$ cat src/rtl/rd_empty_ctrl.sv
// Read-side control of an asynchronous FIFO: synchronises the Gray write
// pointer, advances the read pointer and derives empty, level and error flags.
module rd_empty_ctrl #(
  parameter int unsigned ADDR_SIZE   = 4,
  parameter int unsigned SYNC_STAGES = 2
) (
  input  logic                 rd_clk,
  input  logic                 rd_rst,
  input  logic                 rd_inc,
  input  logic [ADDR_SIZE:0]   wr_ptr,
  input  logic [ADDR_SIZE:0]   ae_thresh,
  input  logic                 clr_err,
  output logic [ADDR_SIZE:0]   rd_ptr,
  output logic [ADDR_SIZE-1:0] rd_addr,
  output logic                 rd_empty,
  output logic                 rd_almost_empty,
  output logic [ADDR_SIZE:0]   rd_level,
  output logic                 rd_underflow
);

  typedef logic [ADDR_SIZE:0] ptr_t;

  ptr_t sync_q [SYNC_STAGES];
  ptr_t wr_q_ptr;
  ptr_t wr_bin;

  ptr_t rd_bin_q,  rd_bin_d;
  ptr_t rd_ptr_q,  rd_gray_d;
  ptr_t level_q,   level_d;
  logic empty_q,   empty_d;
  logic aempty_q,  aempty_d;
  logic uflow_q,   uflow_d;
  logic rd_fire;

  // Raw wr_ptr goes straight into the first flop; nothing may sit in front of it.
  always_ff @(posedge rd_clk) begin
    if (!rd_rst) begin
      for (int unsigned i = 0; i < SYNC_STAGES; i++) begin
        sync_q[i] <= '0;
      end
    end else begin
      sync_q[0] <= wr_ptr;
      for (int unsigned i = 1; i < SYNC_STAGES; i++) begin
        sync_q[i] <= sync_q[i-1];
      end
    end
  end

  assign wr_q_ptr = sync_q[SYNC_STAGES-1];

  // Gray to binary: bit i is the XOR of all Gray bits from i up to the MSB.
  always_comb begin
    wr_bin = '0;
    for (int unsigned i = 0; i <= ADDR_SIZE; i++) begin
      wr_bin[i] = ^(wr_q_ptr >> i);
    end
  end

  always_comb begin
    rd_fire   = rd_inc & ~empty_q;
    rd_bin_d  = rd_bin_q + ptr_t'(rd_fire);
    rd_gray_d = (rd_bin_d >> 1) ^ rd_bin_d;
    empty_d   = (rd_gray_d == wr_q_ptr);
    level_d   = wr_bin - rd_bin_d;
    aempty_d  = (level_d <= ae_thresh);
    // A fresh underflow wins over a same-edge clear.
    uflow_d   = (rd_inc & empty_q) | (uflow_q & ~clr_err);
  end

  always_ff @(posedge rd_clk) begin
    if (!rd_rst) begin
      rd_bin_q <= '0;
      rd_ptr_q <= '0;
      empty_q  <= 1'b1;
      aempty_q <= 1'b1;
      level_q  <= '0;
      uflow_q  <= 1'b0;
    end else begin
      rd_bin_q <= rd_bin_d;
      rd_ptr_q <= rd_gray_d;
      empty_q  <= empty_d;
      aempty_q <= aempty_d;
      level_q  <= level_d;
      uflow_q  <= uflow_d;
    end
  end

  assign rd_ptr          = rd_ptr_q;
  assign rd_addr         = rd_bin_q[ADDR_SIZE-1:0];
  assign rd_empty        = empty_q;
  assign rd_almost_empty = aempty_q;
  assign rd_level        = level_q;
  assign rd_underflow    = uflow_q;

endmodule

$ cat config.mk
export PLATFORM = asap7
export DESIGN_NAME = rd_empty_ctrl
export DESIGN_NICKNAME = d
export VERILOG_FILES = /design/src/rtl/rd_empty_ctrl.sv
export SDC_FILE = /design/constraint.sdc
export NUM_CORES = 1
export LEC_CHECK = 0
export ABC_AREA = 1
export BUFFER_PORTS_ARGS = -buffer_cell BUFx2_ASAP7_75t_R
export CAP_MARGIN = 20
export CORE_MARGIN = 1
export CORE_UTILIZATION = 25
export CORNER = TC
export DETAILED_ROUTE_END_ITERATION = 7
export HOLD_SLACK_MARGIN = 10.0
export MAX_ROUTING_LAYER = M5
export PLACE_DENSITY = 0.48
export SYNTH_ARGS = -nofsm -noshare
export SYNTH_HDL_FRONTEND = slang
export SYNTH_SLANG_ARGS = --single-unit
$ cat constraint.sdc
# times in ps, capacitances in fF
create_clock -name rd_clk -period 367 [get_ports rd_clk]
set_input_delay 110.1 -clock rd_clk [delete_from_list [all_inputs] [get_ports rd_clk]]
set_output_delay 110.1 -clock rd_clk [all_outputs]
set_load 0.5 [all_outputs]
# Yosys cells after proc, flatten, opt, wreduce, memory -nomap -nowiden
# Memory sizes are Yosys's and may differ from the RTL's.
# Index checks and enable logic that the tools add are counted.
[word_totals]
register_bits = 18
ramBits = 10
inputBits = 14
output_inout_bits = 17
n_memories = 1
[mem_list]
columns = ["name", "depth", "width", "rd", "rd_clocked_by_memory_dff", "write_ports", "line", "text"]
rows = [
  ["sync_q", 2, 5, 2, 0, 2, "23", "ptr_t sync_q [SYNC_STAGES];"],
]
[classes]
n_addsub = 2
magnitude_cmp = 1
n_eq_ne = 1
mux = 4
n_bitwise = 9
reduce_logical = 5
[op_table]
columns = ["op", "n"]
rows = [
  ["5-bit parity", 5],
  ["5-bit 2-to-1 mux", 2],
  ["5-bit by 1-bit adder with 5-bit output", 1],
  ["5-bit == test", 1],
  ["5-bit less-or-equal comparator", 1],
  ["5-bit subtractor", 1],
  ["4-bit by 5-bit XOR with 5-bit output", 1],
  ["1-bit bitwise AND", 3],
  ["1-bit OR", 3],
  ["1-bit 2-to-1 mux", 2],
  ["1-bit inverter", 2],
]

# Depth between registers and ports, before layout
# Gate-level depths: netlist of run 1.
[logic_depth]
ltp_word = 5
ltp_mapped = 14

# Worst setup path after synthesis of run 1
# OpenSTA, ideal clock, no wires.
[synth_timing]
kind = "input-to-reg"
start = "in rd_inc"
end = "reg aempty_q (netlist: rd_almost_empty)"
setup_ps = 20.6
t_arrival_ps = 381.5
required_time_ps = 346.4
setup_slack_ps = -35.1
path_stages = 12
n_path_buf = 1
path_cell_list = "NAND3x2 AND2x2 OR2x2 BUFx2 FAx1 FAx1 INVx1 FAx1 INVx1 OA22x2 OAI21x1 AOI21x1"
[synth_via]
elab_chain_cells = 4
[synth_lines]
columns = ["element", "line", "text"]
rows = [
  ["start: declaration", "9", "input logic rd_inc,"],
  ["1-bit bitwise AND", "60", "rd_fire = rd_inc & ~empty_q;"],
  ["5-bit by 1-bit adder with 5-bit output", "61", "rd_bin_d = rd_bin_q + ptr_t'(rd_fire);"],
  ["5-bit subtractor", "64", "level_d = wr_bin - rd_bin_d;"],
  ["net level_d[3]", "29", "ptr_t level_q, level_d;"],
  ["5-bit less-or-equal comparator", "65", "aempty_d = (level_d <= ae_thresh);"],
  ["end signal: assignment", "82", "aempty_q <= aempty_d;"],
  ["end: declaration", "31", "logic aempty_q, aempty_d;"],
]
# The timed path passes the listed nets, and every way through them passes these cells.
# A chain may end at the register's enable or synchronous reset.

==> results.cfg, run 1 <==
[critical_path]
critPathMaxFanout = 2
slowest_delay_ps = 67
cp_data_arrival_time_ps = 432
critPathSlowestCell = DFFHQNx1
cp-startpoint = sync_q[0][6]
crit_end = rd_almost_empty
critPathCaptureType = flop
timing.reg2reg.setup_slack_ps = -26
reg2regPathDepth = 12
r2r_start = sync_q[0][6]
path_cells = XOR2x1 -> XOR2x2 -> XOR2x1 -> NAND2x1 -> FAx1 -> FAx1 -> INVx1 -> FAx1 -> INVx1 -> OA22x2 -> OAI21x1 -> AOI21x1
critical_path_class = reg -> reg
crit_path_frequent_cell = FAx1
reg2reg_to = rd_almost_empty
startpoint_type = flop
crit_required_ps = 406

[power_and_ir_drop]
internal_power_uw = 145
comb_power_share_pct = 27.3
power_frac_seq_pct = 49.4
p_per_area_nw_per_um2 = 7910
switching_share_pct = 27.5
total_power_uw = 200
power.leakage_nw = 22.4
power_frac_clock_pct = 23.3
switchingPower_uw = 54.9
vdd_drop_max_mv = 1.93

[clocking]
insertion_delay_ps = 53
cts-root-buf = BUFx2
h-tree-depth = 1
cts_buffers = 3
clk_pin_slew_ps = 48
cts_resized = 0
clock-sinks = 27
tritoncts = done
clockBufferDepth = 2
ctsHoldBuffers = 0
cts_setup_buffers = 0

[timing]
maxSlewHeadroom_pct = 81.6
final.period_utilization_pct = 107
hold_violations = 0
tns_ps = -25.7
rsz0062_at_grt = true
max_freq_mhz = 2550
setup_violations = 1
maxSlewViolCount = 0
setup_ws_ps = -25.7
finalClockSkew_ps = 5.73
period_minus_slack_ps = 393
tightest_slew_ps = 58.9

[run]
max_cap_viol_count = 0

[drt]
ant_nets = 0
routedWlPerCell_um = 1.17
via_per_inst = 4.43
dr.pass1.iters = 2
drt_iter0_markers = 9
drc = 0
totalWireLength_um = 301
dr_total_vias = 1138

[synthesis]
synth_area_leader_cell = DFFHQNx1
syn_nets = 161
synth_xor_xnor_area_share_pct = 11.9
synth-compound-area-share_pct = 12.1
synthTopCellsByArea = DFFHQNx1 41%, NOR2x1 9.5%, AND2x2 7.2%, INVx1 6.1%, XOR2x2 5.8%
async_flop_share_pct = 0
synthSimpleGateAreaFrac_pct = 23.2
synth_common_cells = 27 x DFFHQNx1, 27 x INVx1, 21 x NOR2x1
yosys_warnings = 1
syn_area_per_cell_um2 = 0.135
syn_area_um2 = 19.4
yosys.area_share.adder_pct = 3.16
ys_types = 26
synth_ff_type = DFFHQNx1
ys_ff_latch = 27
synthCells = 144
synth_comb_area_leader = simple AND/OR/NAND/NOR gates
synth_top_area_share_pct = 40.6
yosysSeqAreaShare_pct = 40.6

[worst_hold_path]
hp-class = reg -> reg

[grt]
grt_pass1_vias = 1208
grt_pass1_wl_um = 501
track_usage_pct = 4.54
grt_remaining_overflow = 0
grt_start_max_net_pins = 17

[final_layout]
layout.cells.non_filler = 257
area_delta_synth_final_pct = 30.1
drive_gt1_share_pct = 44.6
design_area_um2 = 25.3
antennaDiodeCount = 0
nFillCells = 377
final_nets = 211

[die]
start_util_pct = 25.7
die_w_um = 10.8
io_pins = 31
die_y_um = 10.8
core_area_um2 = 75.6
die_area_um2 = 117
rows = 32

[place]
numPortBuffers = 30
dpl_cell_area_um2 = 24.8
post-dp-hpwl_um = 255
gp_congestion = 0.535
place_inst = 253

[status]
status = complete, but fails checks
violations = negative setup slack
-- through the flow --
step | hold slack, ps | utilization, % | setup slack (ps)
floorplan | 48.9 | - | -26.0
global placement | 48.7 | 32.9 | -60.1
detailed placement | 48.9 | 32.9 | -63.6
CTS | 46.7 | 33.4 | -26.9
global route | 49.2 | 33.4 | -43.0
finish | 46.7 | 33.4 | -25.7
-- routing by layer --
metal / share of wire [%] / vias to the layer above / wire, µm / global-route usage [%]
M5: 6.6 / 0 / 20 / 2.04
M7: 0 / - / 0 / -
M6: 0 / 0 / 0 / -
M3: 44 / 44 / 131 / 6.38
M4: 4.7 / 19 / 14 / 0.963
M2: 45 / 569 / 135 / 7.77
M1: - / 506 / - / -
-- kinds of logic (layout without fill, tap and decap cells) --
logic type,count (synthesis),in the layout
flops,27,27
fa+ha+maj,3,3
buf+inv,34,83
compound gates,20,20
xor+xnor,14,14
simple gates,46,46
-- flip-flops by register name (all words and copies together), names as in the netlist --
register / count
rd_ptr: 4
rd_level: 5
rd_bin_q: 5
rd_underflow: 1
sync_q: 10
rd_empty: 1
rd_almost_empty: 1
-- layout by cell type, fill, tap and decap left out --
cell	Yosys	final
BUFx2	4	33
INVx1	27	27
DFFHQNx1	27	27
NOR2x1	21	21
BUFx3	0	20
AND2x2	16	15
OAI21x1	8	8
XOR2x2	7	7
AOI21x1	7	7
XOR2x1	3	3
FAx1	3	3
NOR3x1	2	2
XNOR2x2	2	2
NAND2x1	2	2
XNOR2x1	2	2
AO22x1	2	2
INVx3	1	1
INVx2	1	1
NAND2x2	1	1
NAND3x2	1	1
AND2x4	0	1
OR2x2	1	1
NAND3x1	1	1
OA21x2	1	1
AND3x1	1	1
OA22x2	1	1
AO21x1	1	1
BUFx10	0	1
-- timing repair --
item | 4_1_cts | 5_1_grt
endpoints found under the setup margin | 1 | 2
pin swaps | 0 | 0
hold endpoints to repair | 0 | 0
-- power groups by stage --
stage	logic (mW)	clock network (mW)	registers [mW]
2_1_floorplan	0.0377	0	0.103
3_5_place_dp	0.0553	0	0.103
3_3_place_gp	0.0556	0	0.103
4_1_cts	0.0555	0.0483	0.0986
6_report	0.0545	0.0466	0.0986
5_1_grt	0.0578	0.0505	0.0991
-- how the worst min path moves through the flow --
stage	from	endpoint	slack [ps]	cells past startpoint
2_1_floorplan	sync_q[0][0]	sync_q[0][5]	49	1
3_3_place_gp	sync_q[0][2]	sync_q[0][7]	49	1
3_5_place_dp	sync_q[0][3]	sync_q[0][8]	49	1
4_1_cts	sync_q[0][2]	sync_q[0][7]	47	1
5_1_grt	sync_q[0][3]	sync_q[0][8]	49	1
6_report	sync_q[0][2]	sync_q[0][7]	47	1
-- area by class of cell --
class | count | area, µm² | share of cell area (%)
Clock buffer | 4 | 0.423 | 1.67
Inverter | 29 | 1.31 | 5.20
Multi-Input combinational cell | 83 | 9.84 | 39.0
Sequential cell | 27 | 7.87 | 31.2
Tap cell | 64 | 1.87 | 7.39
Timing Repair Buffer | 50 | 3.94 | 15.6
-- worst max-delay path, delay by kind of cell, from the launching register on --
kind / cells / cell delay [ps]
AND/OR/NAND/NOR: 1 / 21
AO/OA/AOI/OAI: 3 / 50
XOR/XNOR: 3 / 91
flip-flops: 1 / 67
adder cells (fa/ha/maj): 3 / 111
buffers and inverters: 2 / 39
(Power assumes the default switching activity.)
==> run 2: changes to the inputs <==
- REMOVE_ABC_BUFFERS: not set -> 1
- clock period: 367 -> 330 ps (I/O delays scaled with it)
==> run 2 against run 1 <==
  * The flow still finishes with violations (negative setup slack)
  * Register-to-register slack got worse by 34 ps
  * Die area is the same
  * Routed wire length down 1.7%
  * First-iteration DRC count grew 67%
  * Power increased by 20%
  * Final cell count increased by 3.9%
  * Non-clock buffer count up 10
  * Design area increased by 4.4%
  * Combinational power rose by 12%
  * Clock-buffer cell count stayed put
  * Worst hold slack gained 1.1 ps
  * Largest cell class unchanged
==> results.cfg, run 2 (same netlist as run 1, synthesis figures left out) <==
[drt]
ant_nets = 0
via_per_inst = 4.33
dr.pass1.iters = 2
totalWireLength_um = 296
dr_total_vias = 1155
drc = 0
routedWlPerCell_um = 1.11
drt_iter0_markers = 15

[die]
core_area_um2 = 75.6
die_area_um2 = 117
io_pins = 31
start_util_pct = 25.7
die_w_um = 10.8
die_y_um = 10.8
rows = 32

[final_layout]
antennaDiodeCount = 0
area_delta_synth_final_pct = 35.8
layout.cells.non_filler = 267
drive_gt1_share_pct = 47.3
max_flop_register = sync_q
multi_input_area_um2 = 9.78
seqCellArea_um2 = 7.87
final_common_cell = BUFx2
final_nets = 221
layout_common_cells = 33 x BUFx2, 29 x BUFx3, 27 x INVx1, 27 x DFFHQNx1, 21 x NOR2x1
largest_register_ffs = 10
nFillCells = 381

[critical_path]
crit_path_frequent_cell = FAx1
crit_required_ps = 370
critPathSlowestCell = DFFHQNx1
critical_path_class = reg -> reg
cp_data_arrival_time_ps = 430
critPathMaxFanout = 2
critPathBufInv = 2
r2r_start = sync_q[0][8]
slowest_delay_ps = 67
critPathCaptureType = flop
crit_family = adder cells
cp-startpoint = sync_q[0][8]
startpoint_type = flop
path_cells = XOR2x1 -> XOR2x2 -> XOR2x1 -> NAND2x1 -> FAx1 -> FAx1 -> INVx1 -> FAx1 -> INVx1 -> OA22x2 -> OAI21x1 -> AOI21x1

[timing]
rsz0062_at_grt = true
setup_ws_ps = -60.0
maxSlewViolCount = 0
period_minus_slack_ps = 390
hold_violations = 0
setup_violations = 3
final.period_utilization_pct = 118
max_freq_mhz = 2560
finalClockSkew_ps = 6.04
tightest_slew_ps = 83.0
maxSlewHeadroom_pct = 74.1
hold_ws_ps = 47.8

[grt]
grt_start_max_net_pins = 17
grt_remaining_overflow = 0
grt_pass1_wl_um = 509
track_usage_pct = 4.56
grt_pass1_vias = 1174

[clocking]
clockBufferDepth = 2
tritoncts = done
insertion_delay_ps = 53
ctsHoldBuffers = 0
cts_resized = 0
cts-root-buf = BUFx2
clock-sinks = 27
h-tree-depth = 1
cts_buffers = 3
clk_pin_slew_ps = 49

[status]
violations = negative setup slack
status = complete, but fails checks

[power_and_ir_drop]
power_frac_seq_pct = 45.4
switchingPower_uw = 61.4
power_frac_clock_pct = 29.1
vdd_drop_max_mv = 2.27
power.leakage_nw = 24.6
comb_power_share_pct = 25.5
internal_power_uw = 179
p_per_area_nw_per_um2 = 9110
switching_share_pct = 25.6

[place]
gp_congestion = 0.543
numPortBuffers = 30
place_inst = 263
post-dp-hpwl_um = 258

[worst_hold_path]
hp-class = reg -> reg
hp-start = sync_q[0][1]

[run]
max_cap_viol_count = 0
run 2: layout make-up:
class / count / share of cell area, %
tap: 64 / 7.08
timing repair buffer: 60 / 18.5
sequential: 27 / 29.9
clock buffer: 4 / 2.49
multi-input combinational: 83 / 37.1
inverter: 29 / 4.98
run 2: timing repair:
action                     in CTS  in global routing
pin swaps                       1                  0
setup endpoints to repair       3                  3
setup buffers                   0                  0
run 2: per-layer routing:
layer | track usage (%) | vias up | wire (µm)
M1 | - | 531 | -
M7 | - | - | 0
M6 | - | 0 | 0
M3 | 6.57 | 42 | 131
M2 | 8.01 | 574 | 130
M5 | 0.667 | 0 | 7
M4 | 1.85 | 8 | 27
run 2: worst reg2reg max path, stage delays in order (launching register included):
cell and delay [ps]:
DFFHQNx1 67, XOR2x1 33, XOR2x2 34, XOR2x1 28
NAND2x1 18, FAx1 27, FAx1 28, INVx1 17
FAx1 55, INVx1 19, OA22x2 27, OAI21x1 12
AOI21x1 12
run 2: path summary, 6_finish.rpt:
kind / end / slack, ps / cells past startpoint
worst min register to register: sync_q[0][6] / 48 / 1
worst max-delay path: rd_almost_empty / -60 / 12
worst max register to register: rd_almost_empty / -60 / 12
worst min-delay path: sync_q[0][6] / 48 / 1
run 2: power groups by stage:
| stage | sequential, mW | clock [mW] | combinational, mW |
|---|---|---|---|
| after floorplan | 0.114 | 0 | 0.0396 |
| after global placement | 0.114 | 0 | 0.0623 |
| after detailed placement | 0.114 | 0 | 0.0623 |
| after CTS | 0.109 | 0.0721 | 0.0623 |
| after global routing | 0.109 | 0.0745 | 0.0650 |
| final | 0.109 | 0.0699 | 0.0613 |
run 2: per-stage QoR:
step                      utilization [%]  setup TNS, ps  total power [mW]  setup WS, ps  cell area, µm²
after CTS                            34.9           -116             0.244         -64.7            26.4
after floorplan                         -           -159             0.154         -76.0            19.0
after global routing                 34.9           -163             0.249         -81.9            26.4
after global placement               34.0           -200             0.176         -89.3            25.7
final                                34.9           -104             0.240         -60.0            26.4
after detailed placement             34.0           -203             0.176         -91.8            25.7
==> run 3: changes to the inputs <==
- REMOVE_ABC_BUFFERS: 1 -> not set
==> run 3 against run 2 <==
  * The flow still finishes with violations (negative setup slack)
  * First-iteration DRC count is 13% lower
  * Worst hold slack better by 0.51 ps
  * Sequential share of layout area rose by 0.17 points
==> results.cfg, run 3 (same netlist as run 1, synthesis figures left out) <==
[status]
status = complete, but fails checks
violations = negative setup slack

[worst_hold_path]
hp-start = sync_q[0][3]
hp-class = reg -> reg

[critical_path]
crit_required_ps = 371
cp_data_arrival_time_ps = 435
critical_path_class = reg -> reg
cp-startpoint = sync_q[0][7]
r2r_start = sync_q[0][7]
slowest_delay_ps = 68
path_cells = XOR2x1 -> XOR2x2 -> XOR2x1 -> NAND2x1 -> FAx1 -> FAx1 -> INVx1 -> FAx1 -> INVx1 -> OA22x2 -> OAI21x1 -> AOI21x1
timing.reg2reg.setup_slack_ps = -64
crit_path_frequent_cell = FAx1
critPathMaxFanout = 2
critPathBufInv = 2
crit_family = adder cells
critPathSlowestCell = DFFHQNx1
startpoint_type = flop
critPathCaptureType = flop

[drt]
totalWireLength_um = 300
via_per_inst = 4.38
dr_total_vias = 1165
drc = 0
dr.pass1.iters = 2
ant_nets = 0
routedWlPerCell_um = 1.13
drt_iter0_markers = 13

[grt]
grt_pass1_vias = 1225
grt_start_max_net_pins = 18
grt_remaining_overflow = 0
grt_pass1_wl_um = 509
track_usage_pct = 4.58

[clocking]
clockBufferDepth = 2
clk_pin_slew_ps = 49
cts-root-buf = BUFx2
clock-sinks = 27
tritoncts = done
ctsHoldBuffers = 0
insertion_delay_ps = 53
h-tree-depth = 1
cts_buffers = 3

[final_layout]
area_delta_synth_final_pct = 35.1
antennaDiodeCount = 0
largest_register_ffs = 10
drive_gt1_share_pct = 47.0
final_common_cell = BUFx2
fin_util_pct = 34.7
layout_common_cells = 33 x BUFx2, 29 x BUFx3, 27 x INVx1, 27 x DFFHQNx1, 21 x NOR2x1
nFillCells = 358
final_nets = 220
layout.cells.non_filler = 266
max_flop_register = sync_q

[timing]
maxSlewHeadroom_pct = 77.4
maxSlewViolCount = 0
setup_ws_ps = -64.0
final.period_utilization_pct = 119
max_freq_mhz = 2540
setup_violations = 3
period_minus_slack_ps = 394
hold_violations = 0
tightest_slew_ps = 72.3
rsz0062_at_grt = true
tns_ps = -118
finalClockSkew_ps = 4.75

[place]
gp_congestion = 0.511
post-dp-hpwl_um = 247
place_inst = 260
pre_cts_ws_ps = -90.9
numPortBuffers = 30

[die]
die_w_um = 10.8
rows = 32
core_area_um2 = 75.6
die_area_um2 = 117
start_util_pct = 25.7
die_y_um = 10.8
io_pins = 31

[power_and_ir_drop]
total_power_uw = 246
p_per_area_nw_per_um2 = 9380
vdd_drop_max_mv = 2.44
power.leakage_nw = 24.1

[run]
max_cap_viol_count = 0
[run 3: cell count changes in the layout (fill, tap and decap cells not counted), sizes merged]
cell / delta
BUF: -1
[run 3: final timing paths]
path / end / depth (start not counted)
worst max-delay path: rd_almost_empty / 12
worst min-delay path: sync_q[0][8] / 1
worst max register to register: rd_almost_empty / 12
worst min register to register: sync_q[0][8] / 1
[run 3: repair_timing]
item | in CTS | in global routing
gates resized for setup | 0 | 0
pin swaps | 0 | 1
setup endpoints to repair | 4 | 4
setup buffers | 1 | 3
[run 3: area by class of cell]
| class | instances | area [µm²] | area share (%) |
|---|---|---|---|
| well taps | 64 | 1.87 | 7.12 |
| clock buffers | 4 | 0.656 | 2.50 |
| repair buffers | 59 | 4.72 | 18.0 |
| multi-input cells | 83 | 9.78 | 37.3 |
| inverters | 29 | 1.31 | 5.01 |
| flip-flops and latches | 27 | 7.87 | 30.0 |
[run 3: layer usage]
metal / up-vias / global-route usage [%] / part of all wire [%] / wire, µm
M7: - / - / 0 / 0
M6: 0 / - / 0 / 0
M5: 0 / 1.30 / 5.0 / 15
M4: 14 / 1.60 / 7.7 / 23
M3: 43 / 6.65 / 45 / 134
M2: 583 / 7.67 / 42 / 125
M1: 525 / - / - / -
[run 3: per-stage QoR]
stage	cell area (µm²)	hold WS [ps]
after CTS	26.0	48.6
after detailed placement	25.4	49.1
after global routing	26.2	49.7
after floorplan	19.4	48.9
after global placement	25.4	48.8
final	26.2	48.3
[run 3: where the power goes]
group / switching (mW) / leakage (nW) / internal (mW)
clock: 0.0312 / 0.921 / 0.0394
combinational: 0.0284 / 17.2 / 0.0374
sequential: 0.00400 / 6.04 / 0.106
total: 0.0635 / 24.1 / 0.182
